This run uses the IHP SG13G2 PDK with a modified .lib file. The gates' delay, capacitance and power values were changed, so the results differ from those of the original IHP SG13G2. The other PDK files (.lef, .gds, wire RC) are unchanged.

`config.mk`:
```
export PLATFORM = ihp-sg13g2
export DESIGN_NAME = lut_loader_2ch
export DESIGN_NICKNAME = d
export VERILOG_FILES = /design/src/rtl/lut_loader_2ch.sv
export SDC_FILE = /design/constraint.sdc
export NUM_CORES = 1
export LEC_CHECK = 0
export BUFFER_PORTS_ARGS = -buffer_cell sg13g2_buf_2
export CORE_MARGIN = 25
export CORE_UTILIZATION = 52
export CTS_CLUSTER_DIAMETER = 50
export CTS_CLUSTER_SIZE = 7
export DETAILED_ROUTE_END_ITERATION = 7
export LIB_FILES = /design/modified/sg13g2_stdcell_typ_1p20V_25C.lib
export PLACE_DENSITY = 0.77
export SLEW_MARGIN = 25
export SYNTH_ARGS = -nofsm -noshare
export SYNTH_HDL_FRONTEND = slang
export SYNTH_SLANG_ARGS = --single-unit
```
`constraint.sdc`:
```
create_clock -name i_clk -period 1.68 [get_ports i_clk]
set_input_delay 0.084 -clock i_clk [delete_from_list [all_inputs] [get_ports i_clk]]
set_output_delay 0.084 -clock i_clk [all_outputs]
set_load 0.01 [all_outputs]
```
`src/rtl/lut_loader_2ch.sv`:
```
// Framed byte-stream loader: packs host bytes into DATA_WIDTH words for the LUT RAM write port.
// Latency: o_we one cycle after the final byte of each word; o_ready drops only in the DONE cycle or when i_en is low.
// Optional LUT_LOADER_CHECKSUM_EN adds a trailing CSUM byte (header+data+CSUM must sum to 8'h00).
module lut_loader_2ch #(
    parameter int          ADDR_WIDTH = 9,
    parameter int          DATA_WIDTH = 8,
    parameter logic [7:0]  SYNC_BYTE  = 8'hA5
) (
    input  logic                  i_clk,
    input  logic                  i_rst_n,
    input  logic                  i_en,
    input  logic                  i_valid,
    input  logic [7:0]            i_byte,
    output logic                  o_ready,
    output logic                  o_we,
    output logic [ADDR_WIDTH-1:0] o_waddr,
    output logic [DATA_WIDTH-1:0] o_wdata,
    output logic                  o_busy,
    output logic                  o_done,
    output logic                  o_err
);

    localparam int         BYTES  = DATA_WIDTH / 8;
    localparam logic [1:0] LAST_B = 2'(BYTES - 1);

    localparam logic [2:0] S_IDLE   = 3'd0;
    localparam logic [2:0] S_ADDR_H = 3'd1;
    localparam logic [2:0] S_ADDR_L = 3'd2;
    localparam logic [2:0] S_CNT_H  = 3'd3;
    localparam logic [2:0] S_CNT_L  = 3'd4;
    localparam logic [2:0] S_DATA   = 3'd5;
    localparam logic [2:0] S_DONE   = 3'd6;
`ifdef LUT_LOADER_CHECKSUM_EN
    localparam logic [2:0] S_CSUM   = 3'd7;
    localparam logic [2:0] S_AFTER_DATA = S_CSUM;
`else
    localparam logic [2:0] S_AFTER_DATA = S_DONE;
`endif

    logic [2:0]            state_q;
    logic [7:0]            hdr_q;
    logic [15:0]           cnt_q;
    logic [1:0]            bidx_q;
    logic [DATA_WIDTH-1:0] pack_q;
    logic [DATA_WIDTH-1:0] word;
    logic                  xfer;
    logic                  last_byte;
`ifdef LUT_LOADER_CHECKSUM_EN
    logic [7:0]            sum_q;
`endif

    assign o_ready   = i_rst_n && i_en && (state_q != S_DONE);
    assign xfer      = i_valid && o_ready;
    assign word      = DATA_WIDTH'({pack_q, i_byte});
    assign last_byte = (bidx_q == LAST_B);
    assign o_busy    = (state_q != S_IDLE);
    assign o_done    = (state_q == S_DONE);

    always_ff @(posedge i_clk or negedge i_rst_n) begin
        if (!i_rst_n) begin
            state_q <= S_IDLE;
            hdr_q   <= '0;
            cnt_q   <= '0;
            bidx_q  <= '0;
            pack_q  <= '0;
            o_we    <= 1'b0;
            o_waddr <= '0;
            o_wdata <= '0;
            o_err   <= 1'b0;
`ifdef LUT_LOADER_CHECKSUM_EN
            sum_q   <= '0;
`endif
        end else begin
            o_we <= 1'b0;
            // Address advances after the write cycle so o_waddr is stable while o_we is high.
            if (o_we)
                o_waddr <= o_waddr + ADDR_WIDTH'(1);
`ifdef LUT_LOADER_CHECKSUM_EN
            if (xfer && state_q != S_IDLE)
                sum_q <= sum_q + i_byte;
`endif
            case (state_q)
                S_IDLE: begin
                    if (xfer) begin
                        if (i_byte == SYNC_BYTE) begin
                            o_err   <= 1'b0;
                            bidx_q  <= '0;
                            state_q <= S_ADDR_H;
`ifdef LUT_LOADER_CHECKSUM_EN
                            sum_q   <= '0;
`endif
                        end else begin
                            o_err <= 1'b1;
                        end
                    end
                end
                S_ADDR_H: if (xfer) begin
                    hdr_q   <= i_byte;
                    state_q <= S_ADDR_L;
                end
                S_ADDR_L: if (xfer) begin
                    o_waddr <= ADDR_WIDTH'({hdr_q, i_byte});
                    state_q <= S_CNT_H;
                end
                S_CNT_H: if (xfer) begin
                    hdr_q   <= i_byte;
                    state_q <= S_CNT_L;
                end
                S_CNT_L: if (xfer) begin
                    cnt_q   <= {hdr_q, i_byte};
                    state_q <= S_DATA;
                end
                S_DATA: if (xfer) begin
                    pack_q <= word;
                    if (last_byte) begin
                        bidx_q  <= '0;
                        o_we    <= 1'b1;
                        o_wdata <= word;
                        if (cnt_q == 16'd0)
                            state_q <= S_AFTER_DATA;
                        else
                            cnt_q <= cnt_q - 16'd1;
                    end else begin
                        bidx_q <= bidx_q + 2'd1;
                    end
                end
`ifdef LUT_LOADER_CHECKSUM_EN
                S_CSUM: if (xfer) begin
                    if (8'(sum_q + i_byte) == 8'h00) begin
                        state_q <= S_DONE;
                    end else begin
                        o_err   <= 1'b1;
                        state_q <= S_IDLE;
                    end
                end
`endif
                S_DONE:  state_q <= S_IDLE;
                default: state_q <= S_IDLE;
            endcase
        end
    end

endmodule
```
`ihp-sg13g2_excerpts/config.mk`:
```
# From ihp-sg13g2/config.mk (excerpt)
# The design's config.mk overrides what is set with ?=.
export DONT_USE_CELLS += \
sg13g2_lgcp_1 \
sg13g2_sighold \
sg13g2_slgcp_1 \
sg13g2_dfrbp_2
export CORE_MARGIN ?= 17.5
export PLACE_DENSITY ?= 0.65
export MIN_ROUTING_LAYER    ?= Metal2
export MAX_ROUTING_LAYER    ?= Metal5
```
`ihp-sg13g2_excerpts/tech.lef`:
```
# From ihp-sg13g2/lef/sg13g2_tech.lef (excerpt)
LAYER Metal2
  TYPE ROUTING ;
  DIRECTION VERTICAL ;
  PITCH 0.48 ;
  WIDTH 0.20 ;
END Metal2
LAYER Metal3
  TYPE ROUTING ;
  DIRECTION HORIZONTAL ;
  PITCH 0.42 ;
  WIDTH 0.20 ;
END Metal3
LAYER Metal4
  TYPE ROUTING ;
  DIRECTION VERTICAL ;
  PITCH 0.48 ;
  WIDTH 0.20 ;
END Metal4
LAYER Metal5
  TYPE ROUTING ;
  DIRECTION HORIZONTAL ;
  PITCH 0.42 ;
  WIDTH 0.20 ;
END Metal5
# From ihp-sg13g2/lef/sg13g2_stdcell.lef (excerpt)
SITE CoreSite
  CLASS CORE ;
  SIZE 0.48 BY 3.78 ;
END CoreSite
```
`ihp-sg13g2_excerpts/setRC.tcl`:
```
# From ihp-sg13g2/setRC.tcl (excerpt)
# Resistance in kohm and capacitance in pF, per um of wire. Final timing uses extracted values instead.
set_layer_rc -layer Metal2 -resistance 2.53519E-03 -capacitance 1.69121E-04
set_layer_rc -layer Metal3 -resistance 1.54329E-03 -capacitance 1.82832E-04
set_layer_rc -layer Metal4 -resistance 6.31424E-04 -capacitance 1.66454E-04
set_layer_rc -layer Metal5 -resistance 6.84051E-04 -capacitance 8.57431E-05
set_wire_rc -signal -resistance 2.07259E-03 -capacitance 1.73072E-04
set_wire_rc -clock -resistance 2.48603E-03 -capacitance 1.44812E-04
```
`ihp-sg13g2_excerpts/modified/cells.lib`:
```
/* modified .lib: these are not the original PDK's values */
/* An excerpt, not the whole library; the values are the modified ones that the flow read. It holds,
   for a selection of cell families, the type with the most total area after synthesis (run 1). Some
   cells of the worst setup path after synthesis (run 1) are included. Some of that path's arcs have
   their delay table, with only the index points near the path's slews and loads. Where several
   tables fit an arc's edges, the slowest sets its delay; tables that set no delay on this path are
   left out. The other tables are samples, cut to their first index points. Other cells, attributes
   and tables are omitted. */
/* /design/modified/sg13g2_stdcell_typ_1p20V_25C.lib (modified) */
library (sg13g2_stdcell_typ_1p20V_25C) {
  delay_model : table_lookup;
  capacitive_load_unit (1,pf);
  leakage_power_unit : "1pW";
  time_unit : "1ns";
  voltage_unit : "1V";
  nom_voltage : 1.2;
  power_lut_template (POWER_7x7ds1) {
    variable_1 : input_transition_time;
    variable_2 : total_output_net_capacitance;
  }
  lu_table_template (TIMING_DELAY_7x7ds1) {
    variable_1 : input_net_transition;
    variable_2 : total_output_net_capacitance;
  }
  power_lut_template (passive_POWER_7x1ds1) {
    variable_1 : input_transition_time;
  }
  cell (sg13g2_a21oi_1) {
    area : 9.072;
    cell_leakage_power : 263.297;
    pin (Y) {
      direction : "output";
      function : "!((A1*A2)+B1)";
      max_capacitance : 0.3;
    }
    pin (A1) {
      direction : "input";
      capacitance : 0.00235086;
      rise_capacitance : 0.00232902;
      fall_capacitance : 0.0023727;
    }
    pin (A2) {
      direction : "input";
      capacitance : 0.0023786;
      rise_capacitance : 0.00241474;
      fall_capacitance : 0.00234246;
    }
    pin (B1) {
      direction : "input";
      capacitance : 0.00224507;
      rise_capacitance : 0.00230006;
      fall_capacitance : 0.00219008;
    }
  }
  cell (sg13g2_a21oi_2) {
    area : 14.5152;
    pin (Y) {
      direction : "output";
      function : "!((A1*A2)+B1)";
      max_capacitance : 0.6;
      timing () {
        related_pin : "A1";
        timing_sense : negative_unate;
        timing_type : combinational;
        cell_fall (TIMING_DELAY_7x7ds1) {
          index_1 ("0.174, 0.3294");
          index_2 ("0.001, 0.0468");
          values ( \
            "0.131484, 0.346357", \
            "0.169435, 0.441513" \
          );
        }
      }
    }
    pin (A1) {
      direction : "input";
      capacitance : 0.00453417;
      rise_capacitance : 0.00449133;
      fall_capacitance : 0.00457701;
    }
    pin (A2) {
      direction : "input";
      capacitance : 0.00474262;
      rise_capacitance : 0.00481366;
      fall_capacitance : 0.00467158;
    }
    pin (B1) {
      direction : "input";
      capacitance : 0.00439929;
      rise_capacitance : 0.00450969;
      fall_capacitance : 0.00428888;
    }
  }
  cell (sg13g2_a22oi_1) {
    area : 10.8486;
    pin (Y) {
      direction : "output";
      function : "!((A1*A2)+(B1*B2))";
      max_capacitance : 0.3;
      timing () {
        related_pin : "B1";
        timing_sense : negative_unate;
        timing_type : combinational;
        when : "(A1 * !A2)";
        cell_fall (TIMING_DELAY_7x7ds1) {
          index_1 ("0.0966, 0.174");
          index_2 ("0.001, 0.0234, 0.039");
          values ( \
            "0.10607, 0.276733, 0.382136", \
            "0.131622, 0.32821, 0.438532" \
          );
        }
      }
    }
    pin (A1) {
      direction : "input";
      capacitance : 0.00242082;
      rise_capacitance : 0.00240284;
      fall_capacitance : 0.00243879;
    }
    pin (A2) {
      direction : "input";
      capacitance : 0.00241464;
      rise_capacitance : 0.00245471;
      fall_capacitance : 0.00237458;
    }
    pin (B1) {
      direction : "input";
      capacitance : 0.00236954;
      rise_capacitance : 0.00247654;
      fall_capacitance : 0.00226255;
    }
    pin (B2) {
      direction : "input";
      capacitance : 0.002352;
      rise_capacitance : 0.00240146;
      fall_capacitance : 0.00230256;
    }
  }
  cell (sg13g2_and2_1) {
    area : 9.072;
    cell_leakage_power : 304.118;
    pin (X) {
      direction : "output";
      function : "(A*B)";
      max_capacitance : 0.3;
      timing () {
        related_pin : "A";
        timing_sense : positive_unate;
        timing_type : combinational;
        cell_rise (TIMING_DELAY_7x7ds1) {
          index_1 ("0.0186, 0.0966, 0.174");
          index_2 ("0.001, 0.0234, 0.039");
          values ( \
            "0.10475, 0.21343, 0.28248", \
            "0.15561, 0.265827, 0.334758", \
            "0.188985, 0.300508, 0.369796" \
          );
        }
      }
    }
    pin (A) {
      direction : "input";
      capacitance : 0.00231373;
      rise_capacitance : 0.00231538;
      fall_capacitance : 0.00231207;
    }
    pin (B) {
      direction : "input";
      capacitance : 0.00230787;
      rise_capacitance : 0.00235644;
      fall_capacitance : 0.00225929;
    }
  }
  cell (sg13g2_buf_8) {
    area : 23.5872;
    cell_leakage_power : 893.57;
    pin (X) {
      direction : "output";
      function : "A";
      max_capacitance : 2.4;
      timing () {
        related_pin : "A";
        timing_sense : positive_unate;
        timing_type : combinational;
        cell_fall (TIMING_DELAY_7x7ds1) {
          index_1 ("0.0966, 0.174");
          index_2 ("0.001, 0.1872");
          values ( \
            "0.153303, 0.255435", \
            "0.191154, 0.296597" \
          );
        }
      }
    }
    pin (A) {
      direction : "input";
      capacitance : 0.00856578;
      rise_capacitance : 0.00870885;
      fall_capacitance : 0.00842272;
    }
  }
  cell (sg13g2_dfrbpq_1) {
    area : 48.9888;
    cell_leakage_power : 1056.77;
    pin (Q) {
      direction : "output";
      function : "IQ";
      max_capacitance : 0.3;
      timing () {
        related_pin : "CLK";
        timing_sense : non_unate;
        timing_type : rising_edge;
        cell_fall (TIMING_DELAY_7x7ds1) {
          index_1 ("0.0186, 0.0966");
          index_2 ("0.001, 0.0234");
          values ( \
            "0.171256, 0.232121", \
            "0.213002, 0.274007" \
          );
        }
      }
    }
    pin (CLK) {
      direction : "input";
      capacitance : 0.00240962;
      rise_capacitance : 0.00258333;
      fall_capacitance : 0.00220696;
      internal_power () {
        rise_power (passive_POWER_7x1ds1) {
          index_1 ("0.0186, 0.0966, 0.174");
          values ( \
            "0.0166807, 0.0160974, 0.0161372" \
          );
        }
      }
    }
    pin (D) {
      direction : "input";
      capacitance : 0.00123507;
      rise_capacitance : 0.00122629;
      fall_capacitance : 0.00124386;
    }
    pin (RESET_B) {
      direction : "input";
      capacitance : 0.00442539;
      rise_capacitance : 0.00443403;
      fall_capacitance : 0.00441819;
    }
    ff (IQ,IQN) {
      clear : "RESET_B'";
      clocked_on : "CLK";
      next_state : "D";
    }
  }
  cell (sg13g2_inv_1) {
    area : 5.4432;
    cell_leakage_power : 97.0249;
    pin (Y) {
      direction : "output";
      function : "!(A)";
      max_capacitance : 0.3;
      timing () {
        related_pin : "A";
        timing_sense : negative_unate;
        timing_type : combinational;
        cell_rise (TIMING_DELAY_7x7ds1) {
          index_1 ("0.0186, 0.0966");
          index_2 ("0.001, 0.0234");
          values ( \
            "0.0213873, 0.0882928", \
            "0.0414267, 0.132474" \
          );
        }
      }
    }
    pin (A) {
      direction : "input";
      capacitance : 0.0025807;
      rise_capacitance : 0.00262728;
      fall_capacitance : 0.00253414;
    }
  }
  cell (sg13g2_mux2_1) {
    area : 18.144;
    cell_leakage_power : 374.435;
    pin (X) {
      direction : "output";
      function : "(!S*A0)+(S*A1)";
      max_capacitance : 0.3;
      timing () {
        related_pin : "A0";
        timing_sense : positive_unate;
        timing_type : combinational;
        cell_rise (TIMING_DELAY_7x7ds1) {
          index_1 ("0.0186, 0.0966, 0.174");
          index_2 ("0.001, 0.0234, 0.039");
          values ( \
            "0.128308, 0.243, 0.315092", \
            "0.185985, 0.301217, 0.373466", \
            "0.225233, 0.341916, 0.414397" \
          );
        }
      }
      internal_power () {
        related_pin : "S";
        rise_power (POWER_7x7ds1) {
          index_1 ("0.0186, 0.0966, 0.174");
          index_2 ("0.001, 0.0234, 0.039");
          values ( \
            "0.00971214, 0.0101194, 0.0101488", \
            "0.00961441, 0.010001, 0.0100635", \
            "0.00958103, 0.00989186, 0.00995777" \
          );
        }
      }
    }
    pin (A0) {
      direction : "input";
      capacitance : 0.00197419;
      rise_capacitance : 0.00200434;
      fall_capacitance : 0.00194404;
    }
    pin (A1) {
      direction : "input";
      capacitance : 0.00204807;
      rise_capacitance : 0.0020781;
      fall_capacitance : 0.00201805;
    }
    pin (S) {
      direction : "input";
      capacitance : 0.00358572;
      rise_capacitance : 0.00361858;
      fall_capacitance : 0.00355286;
    }
  }
  cell (sg13g2_nand2_1) {
    area : 7.2576;
    cell_leakage_power : 131.618;
    pin (Y) {
      direction : "output";
      function : "!(A*B)";
      max_capacitance : 0.3;
      timing () {
        related_pin : "A";
        timing_sense : negative_unate;
        timing_type : combinational;
        cell_rise (TIMING_DELAY_7x7ds1) {
          index_1 ("0.0186, 0.0966");
          index_2 ("0.001, 0.0234, 0.039");
          values ( \
            "0.0422555, 0.16156, 0.241979", \
            "0.0812924, 0.240894, 0.324181" \
          );
        }
      }
    }
    pin (A) {
      direction : "input";
      capacitance : 0.00230874;
      rise_capacitance : 0.00234211;
      fall_capacitance : 0.00227538;
    }
    pin (B) {
      direction : "input";
      capacitance : 0.0023825;
      rise_capacitance : 0.00247682;
      fall_capacitance : 0.00228816;
    }
  }
  cell (sg13g2_nor2_1) {
    area : 7.2576;
    cell_leakage_power : 218.089;
    pin (Y) {
      direction : "output";
      function : "!(A+B)";
      max_capacitance : 0.3;
    }
    pin (A) {
      direction : "input";
      capacitance : 0.00285824;
      rise_capacitance : 0.00283145;
      fall_capacitance : 0.00288503;
    }
    pin (B) {
      direction : "input";
      capacitance : 0.00274392;
      rise_capacitance : 0.0028132;
      fall_capacitance : 0.00267462;
    }
  }
  cell (sg13g2_nor4_2) {
    area : 21.7728;
    pin (Y) {
      direction : "output";
      function : "!(A+B+C+D)";
      max_capacitance : 0.6;
      timing () {
        related_pin : "A";
        timing_sense : negative_unate;
        timing_type : combinational;
        cell_rise (TIMING_DELAY_7x7ds1) {
          index_1 ("0.0186, 0.0966");
          index_2 ("0.001, 0.0468, 0.078");
          values ( \
            "0.16903, 0.586893, 0.867151", \
            "0.207723, 0.626422, 0.907686" \
          );
        }
      }
    }
    pin (A) {
      direction : "input";
      capacitance : 0.00541335;
      rise_capacitance : 0.00535081;
      fall_capacitance : 0.00547588;
    }
    pin (B) {
      direction : "input";
      capacitance : 0.00537413;
      rise_capacitance : 0.00535782;
      fall_capacitance : 0.00539043;
    }
    pin (C) {
      direction : "input";
      capacitance : 0.00533174;
      rise_capacitance : 0.00535814;
      fall_capacitance : 0.00530533;
    }
    pin (D) {
      direction : "input";
      capacitance : 0.00520193;
      rise_capacitance : 0.00537556;
      fall_capacitance : 0.0050283;
    }
  }
  cell (sg13g2_o21ai_1) {
    area : 9.072;
    cell_leakage_power : 274.809;
    pin (Y) {
      direction : "output";
      function : "!((A1+A2)*B1)";
      max_capacitance : 0.3;
      timing () {
        related_pin : "B1";
        timing_sense : negative_unate;
        timing_type : combinational;
        when : "(!A1 * A2)";
        cell_rise (TIMING_DELAY_7x7ds1) {
          index_1 ("0.0186, 0.0966");
          index_2 ("0.001, 0.0234, 0.039");
          values ( \
            "0.0427244, 0.169297, 0.254526", \
            "0.081487, 0.240027, 0.32711" \
          );
        }
      }
      internal_power () {
        related_pin : "B1";
        rise_power (POWER_7x7ds1) {
          index_1 ("0.0186, 0.0966");
          index_2 ("0.001, 0.0234");
          values ( \
            "0.00210589, 0.0027445", \
            "0.00191518, 0.002451" \
          );
        }
      }
    }
    pin (A1) {
      direction : "input";
      capacitance : 0.00259609;
      rise_capacitance : 0.00266742;
      fall_capacitance : 0.00252477;
    }
    pin (A2) {
      direction : "input";
      capacitance : 0.00257226;
      rise_capacitance : 0.00271621;
      fall_capacitance : 0.00242832;
    }
    pin (B1) {
      direction : "input";
      capacitance : 0.00247142;
      rise_capacitance : 0.00254071;
      fall_capacitance : 0.00240212;
    }
  }
  cell (sg13g2_or4_1) {
    area : 14.5152;
    cell_leakage_power : 160.101;
    pin (X) {
      direction : "output";
      function : "(A+B+C+D)";
      max_capacitance : 0.3;
      timing () {
        related_pin : "A";
        timing_sense : positive_unate;
        timing_type : combinational;
        cell_fall (TIMING_DELAY_7x7ds1) {
          index_1 ("0.0186, 0.0966, 0.174");
          index_2 ("0.001, 0.0234");
          values ( \
            "0.258992, 0.379876", \
            "0.295389, 0.416244", \
            "0.321645, 0.44337" \
          );
        }
      }
    }
    pin (A) {
      direction : "input";
      capacitance : 0.00178562;
      rise_capacitance : 0.0017947;
      fall_capacitance : 0.00177653;
    }
    pin (B) {
      direction : "input";
      capacitance : 0.00172303;
      rise_capacitance : 0.00174725;
      fall_capacitance : 0.00169882;
    }
    pin (C) {
      direction : "input";
      capacitance : 0.00170043;
      rise_capacitance : 0.00173561;
      fall_capacitance : 0.00166526;
    }
    pin (D) {
      direction : "input";
      capacitance : 0.00164378;
      rise_capacitance : 0.00171573;
      fall_capacitance : 0.00157183;
    }
  }
  cell (sg13g2_xor2_1) {
    area : 14.5152;
    cell_leakage_power : 384.419;
    pin (X) {
      direction : "output";
      function : "(A^B)";
      max_capacitance : 0.3;
      timing () {
        related_pin : "A";
        timing_sense : non_unate;
        timing_type : combinational;
        cell_rise (TIMING_DELAY_7x7ds1) {
          index_1 ("0.0186, 0.0966, 0.174");
          index_2 ("0.001, 0.0234");
          values ( \
            "0.0692969, 0.224987", \
            "0.103061, 0.264045", \
            "0.123723, 0.296923" \
          );
        }
      }
    }
    pin (A) {
      direction : "input";
      capacitance : 0.00448131;
      rise_capacitance : 0.00453465;
      fall_capacitance : 0.00442797;
    }
    pin (B) {
      direction : "input";
      capacitance : 0.00400578;
      rise_capacitance : 0.00406908;
      fall_capacitance : 0.00394247;
    }
  }
}
```
(results with the modified .lib)
Word-level counts from Yosys, hierarchy flattened:

Cells that the tools add are included.

* bits in registers: 48
* bits of input ports: 12
* word-level logic and storage cells: 72
* output and inout bits: 22

* add/subtract/negate cells: 3
* eq/ne operators: 18
* reductions and logical operators: 16
* multiplexer cells: 27

Operator list (count)
* $mux 16: 4
* $pmux 16 s2: 1
* $mux 3: 9
* $mux 9: 3
* $ne 2x2->1 const B: 10
* $pmux 3 s6: 1
* $logic_not 16->1: 1
* $sub 16x1->16 const B: 1
* $add 9x1->9 const B: 1
* $eq 3x3->1 const B: 3
* $reduce_and 9->1: 1
* $eq 8x8->1 const B: 1
* $mux 2: 4
* $eq 3x2->1 const B: 2
* $reduce_and 5->1: 1
* $mux 1: 4
* $pmux 2 s2: 1
* $reduce_and 2->1: 2
* $reduce_and 4->1: 1
* $reduce_bool 2->1: 2
* $eq 3x1->1 const B: 1
* $logic_and 1x1->1: 3
* $logic_not 3->1: 1
* $ne 3x3->1 const B: 1
* other kinds (5): 5

Logic depth before layout (Yosys ltp):

Gate-level depths: netlist (run 1).

* word-level depth: 5
* depth in mapped cells: 8
* mapped depth without buffers: 5

Worst setup path after synthesis (run 1):

No wires, ideal clock.

* kind: reg-to-reg
* start point: register cnt_q[10]
* end point: register cnt_q[3]
* clock period less this slack: 1.580 ns
* buffers on the path: 1
* cell stages (with the launch flop): 7
* data required time: 1.527 ns
* arrival: 1.427 ns
* path slack: 0.100 ns
* library setup time: 0.153 ns
* cell sequence: dfrbpq_1 -> or4_1 -> nor4_2 -> a21oi_2 -> buf_8 -> o21ai_1 -> a22oi_1

* word-level cells in the longest chain between the ends: 3

Ends and longest elaborated chain
* start, declared: RTL line 42 `logic [15:0] cnt_q;`
* start signal, assigned: RTL line 110 `cnt_q <= {hdr_q, i_byte};`
* start signal, assigned: RTL line 122 `cnt_q <= cnt_q - 16'd1;`
* $logic_not 16->1: RTL line 119 `if (cnt_q == 16'd0)`
* $ne 2x2->1 (no source line)
* $reduce_and 5->1 (no source line)

No other way between the ends.
A chain may end at the register's enable or synchronous reset.

Worst setup path in the final report (run 1):

* start point: register cnt_q[3]
* end point: register cnt_q[3]

* word-level cells in the longest chain between the ends: 5
* elaborated cells between the ends (all ways): 8
* classes of those cells: add/sub (1); eq/ne (1); mux (4); reduce/logical (2)

Ends and longest elaborated chain
* $sub 16x1->16: RTL line 122
* $mux 16: RTL line 119
* $mux 16: RTL line 115 `if (last_byte) begin`
* $mux 16: RTL line 113 `S_DATA: if (xfer) begin`
* $pmux 16 s2: RTL line 82 `case (state_q)`

Parallel ways exist; a longest one is shown, timed or not. The select of a mux whose other input is x is not followed.

The excerpt's cells in the synthesized netlist (run 1):

Instances and area
* dfrbpq_1: count 48, area 2351.5 µm²
* o21ai_1: count 35, area 317.5 µm²
* mux2_1: count 16, area 290.3 µm²
* a21oi_1: count 20, area 181.4 µm²
* nor2_1: count 23, area 166.9 µm²
* nand2_1: count 13, area 94.3 µm²
* a22oi_1: count 8, area 86.8 µm²
* inv_1: count 14, area 76.2 µm²
* or4_1: count 5, area 72.6 µm²
* xor2_1: count 5, area 72.6 µm²
* buf_8: count 3, area 70.8 µm²
* and2_1: count 6, area 54.4 µm²
* a21oi_2: count 3, area 43.5 µm²
* nor4_2: count 1, area 21.8 µm²
* other types (18): count 68, area 740.3 µm²
* all cells: count 268, area 4640.9 µm²

Cell delays on the worst setup path before layout (run 1):

No wires, ideal clock.

* kind: reg-to-reg
* launch clock arrival: 0.0000 ns

Arc by arc
* dfrbpq_1: arc CLK->Q, edge in and out rise->fall, input transition 0.0000 ns, fanout 7, load 0.0181 pF, arc delay 0.2077 ns
* or4_1: arc A->X, edge in and out fall->fall, input transition 0.0705 ns, fanout 2, load 0.0084 pF, arc delay 0.3229 ns
* nor4_2: arc A->Y, edge in and out fall->rise, input transition 0.0823 ns, fanout 4, load 0.0116 pF, arc delay 0.2975 ns
* a21oi_2: arc A1->Y, edge in and out rise->fall, input transition 0.2473 ns, fanout 3, load 0.0142 pF, arc delay 0.2193 ns
* buf_8: arc A->X, edge in and out fall->fall, input transition 0.1578 ns, fanout 10, load 0.0284 pF, arc delay 0.1986 ns
* o21ai_1: arc B1->Y, edge in and out fall->rise, input transition 0.0482 ns, fanout 1, load 0.0025 pF, arc delay 0.0666 ns
* a22oi_1: arc B1->Y, edge in and out rise->fall, input transition 0.1159 ns, fanout 1, load 0.0012 pF, arc delay 0.1144 ns

* arrival: 1.4270 ns
* data required time: 1.5273 ns
* path slack: 0.1002 ns

(results with the modified .lib)
==> results of run 1 <==
==> routing by layer <==
metal | share of wire [%] | vias to the layer above | GRT usage, %
Metal4 | 4.0 | 0 | 0.0215
Metal3 | 39 | 69 | 8.79
Metal5 | 0 | - | 0
Metal2 | 57 | 1027 | 16.5
Metal1 | - | 1193 | -
==> Yosys cell counts (all sizes together), types with 6 or more instances <==
master / count
a21oi: 23
nand3: 10
nor3: 9
nand2b: 8
and2: 6
inv: 14
nand2: 14
a22oi: 8
buf: 14
dfrbpq: 48
mux2: 17
nor2: 23
o21ai: 35
==> cell usage in the layout (no fill, tap or decap) <==
cell / count
nand2_1: 11
nand3_1: 10
buf_8: 2
nor2_1: 23
nor4_1: 3
nor3_2: 4
xnor2_1: 4
nand3b_1: 3
buf_1: 55
and2_1: 5
mux2_2: 1
buf_4: 13
nor2b_2: 1
dfrbpq_1: 45
inv_1: 14
or2_1: 2
buf_2: 43
nand2b_1: 8
nand2_2: 3
dfrbpq_2: 3
or4_1: 5
and2_2: 1
or3_2: 1
mux2_1: 16
a22oi_1: 8
a21oi_2: 4
nand4_1: 5
xor2_1: 5
a21oi_1: 19
o21ai_1: 35
nor3_1: 5
and3_1: 3
nor4_2: 2
a21o_1: 5
==> layout make-up <==
cell class / instances / area, um2 / share of cell area (%)
flip-flops and latches: 48 / 2360 / 42.6
multi-input cells: 192 / 2070 / 37.5
repair buffers: 104 / 894 / 16.2
clock buffers: 9 / 131 / 2.36
inverters: 14 / 76.2 / 1.38
==> logic make-up (layout without fill, tap and decap cells) <==
group / after synthesis / in the layout
buffers and inverters: 28 / 127
flip-flops: 48 / 48
multiplexers: 17 / 17
AO/OA/AOI/OAI: 71 / 71
AND/OR/NAND/NOR: 95 / 95
XOR/XNOR: 9 / 9
==> how the worst max path moves through the flow <==
stage               from  depth (start not counted)   endpoint  slack (ns)
6_report        cnt_q[3]                          6   cnt_q[3]       -0.11
5_1_grt         cnt_q[7]                          6   cnt_q[3]       -0.25
4_1_cts         cnt_q[7]                          6   cnt_q[7]       -0.08
3_5_place_dp    cnt_q[8]                          6  cnt_q[12]       -0.08
3_3_place_gp   cnt_q[11]                          6   cnt_q[3]       -0.03
2_1_floorplan  cnt_q[10]                          6   cnt_q[3]        0.10
==> state kept, by name, summed over array words and instances (netlist names) <==
signal and cells:
o_we 1, o_err 1, cnt_q 16, o_waddr 9, hdr_q 8, o_wdata 8, state_q 3, bidx_q 2
==> power by group <==
group	switching, mW	internal (mW)
Clock	0.220	0.385
Combinational	0.115	0.179
Sequential	0.0378	2.41
==> worst register-to-register path, delay by kind of cell, from the launching register on <==
family,cells,stage delay [ns]
flops,1,0.23
buf+inv,1,0.24
simple gates,2,0.67
compound gates,3,0.50
==> what timing repair did <==
action,CTS,global route
setup buffers,2,3
resized for setup,3,15
hold endpoints to repair,0,0
hold buffers,0,0
endpoints found under the setup margin,18,36
pin swaps,6,9
==> flow_summary.yaml, run 1 <==
synth:
  synth.distinct_cells: 32
  synthMuxAreaShare_pct: 6.69
  synth-xor-area-share_pct: 2.81
  synth_compound_area_share_pct: 14.9
  synth-seq-area-share_pct: 50.7
  synth_comb_area_leader: "simple AND/OR/NAND/NOR gates"
  ys_ff_latch: 48
  yosys-top-cells-area: "dfrbpq_1 51%, o21ai_1 6.8%, mux2_1 6.3%"
  synth_top_area_cell: "dfrbpq_1"
  synth_area_mm2: 0.00464
  synth_flop_cell: "dfrbpq_1"
  syn_area_per_cell_um2: 17.3
  syn_nets: 280
  syn_inst: 268
  ys_warn_count: 1
  synth-simple-area-share_pct: 19.2
  synth_top_area_share_pct: 50.7
timing:
  slew_headroom_pct: 86.3
  skew_ns: 0.0109
  hold_viol: 0
  worstMarginPinSlew_ns: 0.344
  whs_ns: 0.175
  post-route-period-util_pct: 107
  timing.fmax_mhz: 557
  drv_fanout: 0
  report.final.slew_viol_count: 0
  setup_viol: 15
  finalCriticalPeriod_ns: 1.79
  setup_tns_ns: -0.930
  rsz0062_at_grt: "yes"
  setup_ws_ns: -0.114
worst_setup_path:
  startpoint_type: "flip-flop"
  arrival_ns: 2.01
  crit_type: "reg -> reg"
  rr_endpoint: "cnt_q[3]"
  end_kind: "flip-flop"
  cpPeakStageDelay_ns: 0.34
  path_max_fanout: 8
  worstPathRequired_ns: 1.90
  reg2reg_depth: 6
  slowest_stage: "nor4_2"
  r2r_slack_ns: -0.11
  cp_cell_sequence: "or4_1 > nor4_2 > a21oi_2 > buf_2 > o21ai_1 > a22oi_1"
  rr_startpoint: "cnt_q[3]"
  worst-path-buf-inv: 1
  crit_family: "simple AND/OR/NAND/NOR gates"
min_path:
  hold_end: "o_waddr[2]"
  hp-class: "in -> reg"
  hold_path_startpoint: "i_byte[2]"
  hold_depth: 4
status:
  violations: "setup timing"
  status: "complete, but fails checks"
layout:
  diodes: 0
  fillers: 435
  syn_to_final_growth_pct: 19.2
  design_area_mm2: 0.00553
  nNetsFinal: 381
  drive_gt1_share_pct: 21.3
  stdcell_count: 367
  utilization_pct: 65.1
global_route:
  grt.overflow.total: 0
  grt_start_max_net_pins: 9
  antenna_found_initial: 0
  grt_pass1_wl_um: 14700
  grt_pass1_vias: 2290
  grt_usage_pct: 6.11
drt:
  via_per_inst: 6.24
  drt_iter0_markers: 112
  drcViolationCount: 0
  firstDrtPassIters: 4
  wl_metal4_um: 372
  vias: 2289
  metal3_length_um: 3600
  ant_nets: 0
  routedWlPerCell_um: 25.0
  drt-metal2-wl_um: 5220
  wirelength_um: 9190
power:
  p_total_mw: 3.35
  cellLeakagePower_nw: 459
  max-vdd-ir-drop_mv: 4.86
  power_density_mw_per_mm2: 605
floorplanning:
  coreArea_mm2: 0.00849
  dieArea_mm2: 0.0209
  fp.dieW_um: 144
  row_count: 24
  dieHeight_um: 144
  start_util_pct: 54.7
  ios: 34
  tap_cells: 0
placement:
  portBuffers: 33
  dp_cells: 353
  dp_slack_ns: -0.0764
  dpl_cell_area_mm2: 0.00528
  hpwl_um: 7330
  gp_congestion: 0.489
cts:
  numCtsBuffers: 9
  root_buffer: "buf_4"
  clkLatencyLatePin_ns: 0.38
  ctsLongestPathBuffers: 2
  htree_levels: 3
  cts_tree: "built"
  numClockSinks: 48
  clkSlewWorstSetupHoldPaths_ns: 0.07
flow_run:
  maxCapViolations: 0
(Power assumes the default switching activity.)
==> run 2, diff against run 1 <==
==> constraint.sdc (replaced) <==
create_clock -name i_clk -period 1.68 [get_ports i_clk]
set_input_delay 0.336 -clock i_clk [delete_from_list [all_inputs] [get_ports i_clk]]
set_output_delay 0.336 -clock i_clk [all_outputs]
set_load 0.01 [all_outputs]
(results with the modified .lib)
==> flow_summary.yaml, run 2 (same netlist as run 1, synthesis figures left out) <==
placement:
  dp_slack_ns: -0.288
  hpwl_um: 7450
  gp_congestion: 0.479
  portBuffers: 33
  dpl_cell_area_mm2: 0.00540
  dp_cells: 362
power:
  cellLeakagePower_nw: 415
  power.switching_uw: 376
  p_int_mw: 3.01
  power_density_mw_per_mm2: 567
  clockPowerShare_pct: 17.6
  switching_share_pct: 11.1
  max-vdd-ir-drop_mv: 5.60
  seq_power_share_pct: 72.3
  p_total_mw: 3.39
  comb_power_share_pct: 10.1
cts:
  numClockSinks: 48
  root_buffer: "buf_4"
  ctsLongestPathBuffers: 2
  cts_hold_buf: 0
  cts_tree: "built"
  htree_levels: 3
  clkLatencyLatePin_ns: 0.38
  clkSlewWorstSetupHoldPaths_ns: 0.07
  numCtsBuffers: 9
timing:
  finalCriticalPeriod_ns: 1.80
  post-route-period-util_pct: 107
  worstMarginPinSlew_ns: 0.319
  drv_fanout: 0
  rsz0062_at_grt: "yes"
  slew_headroom_pct: 87.3
  skew_ns: 0.00807
  setup_ws_ns: -0.123
  report.final.slew_viol_count: 0
  setup_viol: 19
  timing.fmax_mhz: 555
  hold_viol: 0
floorplanning:
  start_util_pct: 54.7
  row_count: 24
  coreArea_mm2: 0.00849
  fp.dieW_um: 144
  ios: 34
  dieHeight_um: 144
  tap_cells: 0
  dieArea_mm2: 0.0209
drt:
  via_per_inst: 6.19
  wirelength_um: 9890
  routedWlPerCell_um: 25.5
  firstDrtPassIters: 5
  drt_iter0_markers: 167
  drcViolationCount: 0
  ant_nets: 0
  vias: 2395
layout:
  drive_gt1_share_pct: 26.9
  diodes: 0
  design_area_mm2: 0.00598
  nNetsFinal: 401
  top_register: "cnt_q"
  largest_reg_flops: 16
  syn_to_final_growth_pct: 28.9
  final_common_cell: "buf_1"
  fillers: 399
  stdcell_count: 387
  most-common-layout-cells: "67 x buf_1, 42 x buf_2, 40 x dfrbpq_1"
  reg_top3: "cnt_q: 16 flops, o_waddr: 9 flops"
worst_setup_path:
  startpoint_type: "flip-flop"
  path_max_fanout: 6
  end_kind: "flip-flop"
  crit_type: "reg -> reg"
  arrival_ns: 2.03
  worstPathRequired_ns: 1.91
global_route:
  grt_pass1_wl_um: 15100
  grt_start_max_net_pins: 9
  grt.overflow.total: 0
  grt_usage_pct: 6.34
  antenna_found_initial: 0
  grt_pass1_vias: 2341
status:
  violations: "setup timing"
  status: "complete, but fails checks"
flow_run:
  maxCapViolations: 0
min_path:
  hp-class: "in -> async"
## run 2: cell count changes in the layout (fill, tap and decap cells not counted), moves of 2 or more
cell	before	now
buf_1	55	67
buf_8	2	11
nor2_1	23	17
nor2_2	0	6
dfrbpq_1	45	40
dfrbpq_2	3	8
a21oi_1	19	16
a21oi_2	4	7
buf_16	0	3
buf_4	13	10
nor3_1	5	3
nor3_2	4	6
## run 2: metal layers
layer	vias up	GRT usage (%)	routed length [um]
Metal1	1225	-	-
Metal2	1089	17.4	5790
Metal3	77	8.94	3660
Metal4	4	0.0430	406
Metal5	-	0	30
## run 2: worst max-delay path: stages (launching register included)
cell and delay (ns):
dfrbpq_1 0.22, or4_1 0.35, nor4_2 0.29, a21oi_2 0.21, buf_8 0.22, buf_16 0.14
o21ai_1 0.08, a22oi_1 0.13
## run 2: area by class of cell
cell class	instances	area (um2)	share of cell area [%]
Inverter	14	78.0	1.30
Timing Repair Buffer	124	1280	21.4
Sequential cell	48	2370	39.6
Clock buffer	9	131	2.18
Multi-Input combinational cell	192	2130	35.6
## run 2: per-stage QoR
stage / util [%] / hold WS (ns) / TNS, ns
6_report: 70.4 / 0.420 / -1.06
5_1_grt: 70.4 / 0.397 / -3.46
4_1_cts: 66.8 / 0.401 / -0.739
3_5_place_dp: 63.6 / 0.353 / -8.07
3_3_place_gp: 63.6 / 0.361 / -5.56
2_1_floorplan: - / 0.326 / -0.0309
## run 2: path summary, 6_finish.rpt
check	endpoint	from	slack [ns]	depth (start not counted)
worst max-delay path	cnt_q[2]	cnt_q[11]	-0.12	7
worst min-delay path	state_q[0]	i_rst_n	0.42	2
worst max register to register	cnt_q[2]	cnt_q[11]	-0.12	7
worst min register to register	hdr_q[6]	hdr_q[6]	0.43	1
max in group asynchronous	o_waddr[8]	i_rst_n	0.25	5
min in group i_clk	o_waddr[1]	i_byte[1]	0.42	4
## run 2: timing repair
action / 4_1_cts / 5_1_grt
cloned: 0 / 0
setup buffers: 8 / 9
endpoints found under the setup margin: 23 / 37
pin swaps: 15 / 24
gates resized for setup: 17 / 32
## run 2: power by group through the flow
stage	combinational (mW)	clock (mW)	sequential (mW)
2_1_floorplan	0.130	0	2.49
3_3_place_gp	0.294	0	2.48
3_5_place_dp	0.300	0	2.49
4_1_cts	0.326	0.604	2.45
5_1_grt	0.369	0.652	2.45
6_report	0.342	0.597	2.45
==> run 3, diff against run 2 <==
==> constraint.sdc (replaced) <==
create_clock -name i_clk -period 1.68 [get_ports i_clk]
set_input_delay 0.252 -clock i_clk [delete_from_list [all_inputs] [get_ports i_clk]]
set_output_delay 0.252 -clock i_clk [all_outputs]
set_load 0.01 [all_outputs]
(results with the modified .lib)
==> flow_summary.yaml, run 3 (same netlist as run 1, synthesis figures left out) <==
drt:
  drcViolationCount: 0
  routedWlPerCell_um: 24.9
  via_per_inst: 6.18
  firstDrtPassIters: 4
  vias: 2355
  ant_nets: 0
  drt_iter0_markers: 119
  wirelength_um: 9480
cts:
  htree_levels: 3
  numCtsBuffers: 9
  cts_hold_buf: 0
  root_buffer: "buf_4"
  ctsLongestPathBuffers: 2
  clkLatencyLatePin_ns: 0.38
  clkSlewWorstSetupHoldPaths_ns: 0.07
  cts_tree: "built"
  numClockSinks: 48
floorplanning:
  fp.dieW_um: 144
  dieHeight_um: 144
  row_count: 24
  start_util_pct: 54.7
  coreArea_mm2: 0.00849
  dieArea_mm2: 0.0209
  tap_cells: 0
  ios: 34
worst_setup_path:
  cpPeakStageDelay_ns: 0.35
  arrival_ns: 2.08
  crit_path_frequent_cell: "o21ai_1"
  worst-path-buf-inv: 2
  startpoint: "bidx_q[1]"
  cp.depth: 7
  reg2reg_depth: 7
  cp_cell_sequence: "o21ai_1 > nand3_1 > a21oi_2 > buf_4 > buf_8 > o21ai_1 > a22oi_1"
  end_kind: "flip-flop"
  crit_family: "compound AO/OA/AOI/OAI gates"
  crit_type: "reg -> reg"
  worstSetupEndpoint: "cnt_q[8]"
  r2r_slack_ns: -0.19
  path_max_fanout: 6
  slowest_stage: "nand3_1"
  startpoint_type: "flip-flop"
  rr_startpoint: "bidx_q[1]"
  rr_endpoint: "cnt_q[8]"
  worstPathRequired_ns: 1.89
placement:
  gp_congestion: 0.479
  dpl_cell_area_mm2: 0.00537
  hpwl_um: 7270
  portBuffers: 33
layout:
  most-common-layout-cells: "69 x buf_1, 44 x dfrbpq_1, 40 x buf_2"
  drive_gt1_share_pct: 21.8
  reg_top3: "cnt_q: 16 flops, o_waddr: 9 flops"
  nNetsFinal: 395
  syn_to_final_growth_pct: 22.6
  top_register: "cnt_q"
  final_common_cell: "buf_1"
  design_area_mm2: 0.00569
  diodes: 0
  largest_reg_flops: 16
timing:
  worstMarginPinSlew_ns: 0.314
  finalCriticalPeriod_ns: 1.87
  slew_headroom_pct: 87.5
  whs_ns: 0.332
  setup_viol: 18
  setup_ws_ns: -0.190
  report.final.slew_viol_count: 0
  rsz0062_at_grt: "yes"
  drv_fanout: 0
  hold_viol: 0
  timing.fmax_mhz: 535
  post-route-period-util_pct: 111
  skew_ns: 0.0114
min_path:
  hp-class: "in -> reg"
  hold_path_startpoint: "i_byte[1]"
power:
  cellLeakagePower_nw: 451
  power_density_mw_per_mm2: 591
  max-vdd-ir-drop_mv: 5.81
flow_run:
  maxCapViolations: 0
global_route:
  grt.overflow.total: 0
  grt_pass1_vias: 2307
  antenna_found_initial: 0
  grt_pass1_wl_um: 14400
  grt_start_max_net_pins: 9
  busiest_layer: "Metal2"
  grt_usage_pct: 6.05
  use_metal4_pct: 0.0644
  grtUsagemetal2_pct: 16.1
  metal3_usage_pct: 8.86
status:
  status: "complete, but fails checks"
  violations: "setup timing"
-- run 3: changes by cell type in the layout (fill, tap and decap cells not counted), sizes merged --
| cell | change |
|---|---|
| buf | -6 |
-- run 3: through the flow --
stage | power, mW | TNS (ns) | utilization [%] | setup WS [ns] | cells
6_report | 3.36 | -1.72 | 67.0 | -0.190 | 381
5_1_grt | 3.44 | -3.83 | 67.0 | -0.279 | 381
4_1_cts | 3.36 | -0.438 | 65.4 | -0.0700 | 374
3_5_place_dp | 2.78 | -2.62 | 63.2 | -0.143 | 364
3_3_place_gp | 2.77 | -1.87 | 63.2 | -0.123 | 364
2_1_floorplan | 2.62 | 0 | - | 0.0652 | 268
-- run 3: layout make-up --
type / instances / area [um2]
clock buffers: 9 / 131
flip-flops and latches: 48 / 2360
multi-input cells: 192 / 2080
inverters: 14 / 78.0
fillers: 410 / 2800
repair buffers: 118 / 1040
-- run 3: where the power goes --
group | switching [mW] | internal, mW
Combinational | 0.118 | 0.183
Clock | 0.225 | 0.385
Sequential | 0.0396 | 2.41
Total | 0.383 | 2.98
-- run 3: how the worst min path moves through the flow --
stage,slack (ns),cells past startpoint,end
floorplan,0.33,2,cnt_q[6]
global placement,0.36,2,cnt_q[2]
detailed placement,0.36,2,cnt_q[2]
CTS,0.32,4,o_waddr[1]
global route,0.35,4,o_waddr[4]
finish,0.33,4,o_waddr[1]
-- run 3: timing repair --
action | 4_1_cts | 5_1_grt
pin swaps | 12 | 20
setup buffers | 1 | 7
setup endpoints to repair | 20 | 35
gates resized for setup | 9 | 13
-- run 3: routing by layer --
metal / vias up / wire length, um / share of wire (%)
Metal2: 1095 / 5480 / 58
Metal5: - / 0 / 0
Metal1: 1214 / - / -
Metal4: 0 / 211 / 2.2
Metal3: 46 / 3790 / 40
-- run 3: worst min-delay path: cells and delay by family --
| kind | cells | cell delay (ns) |
|---|---|---|
| AO/OA/AOI/OAI | 1 | 0.07 |
| AND/OR/NAND/NOR | 1 | 0.12 |
| buffers and inverters | 2 | 0.24 |
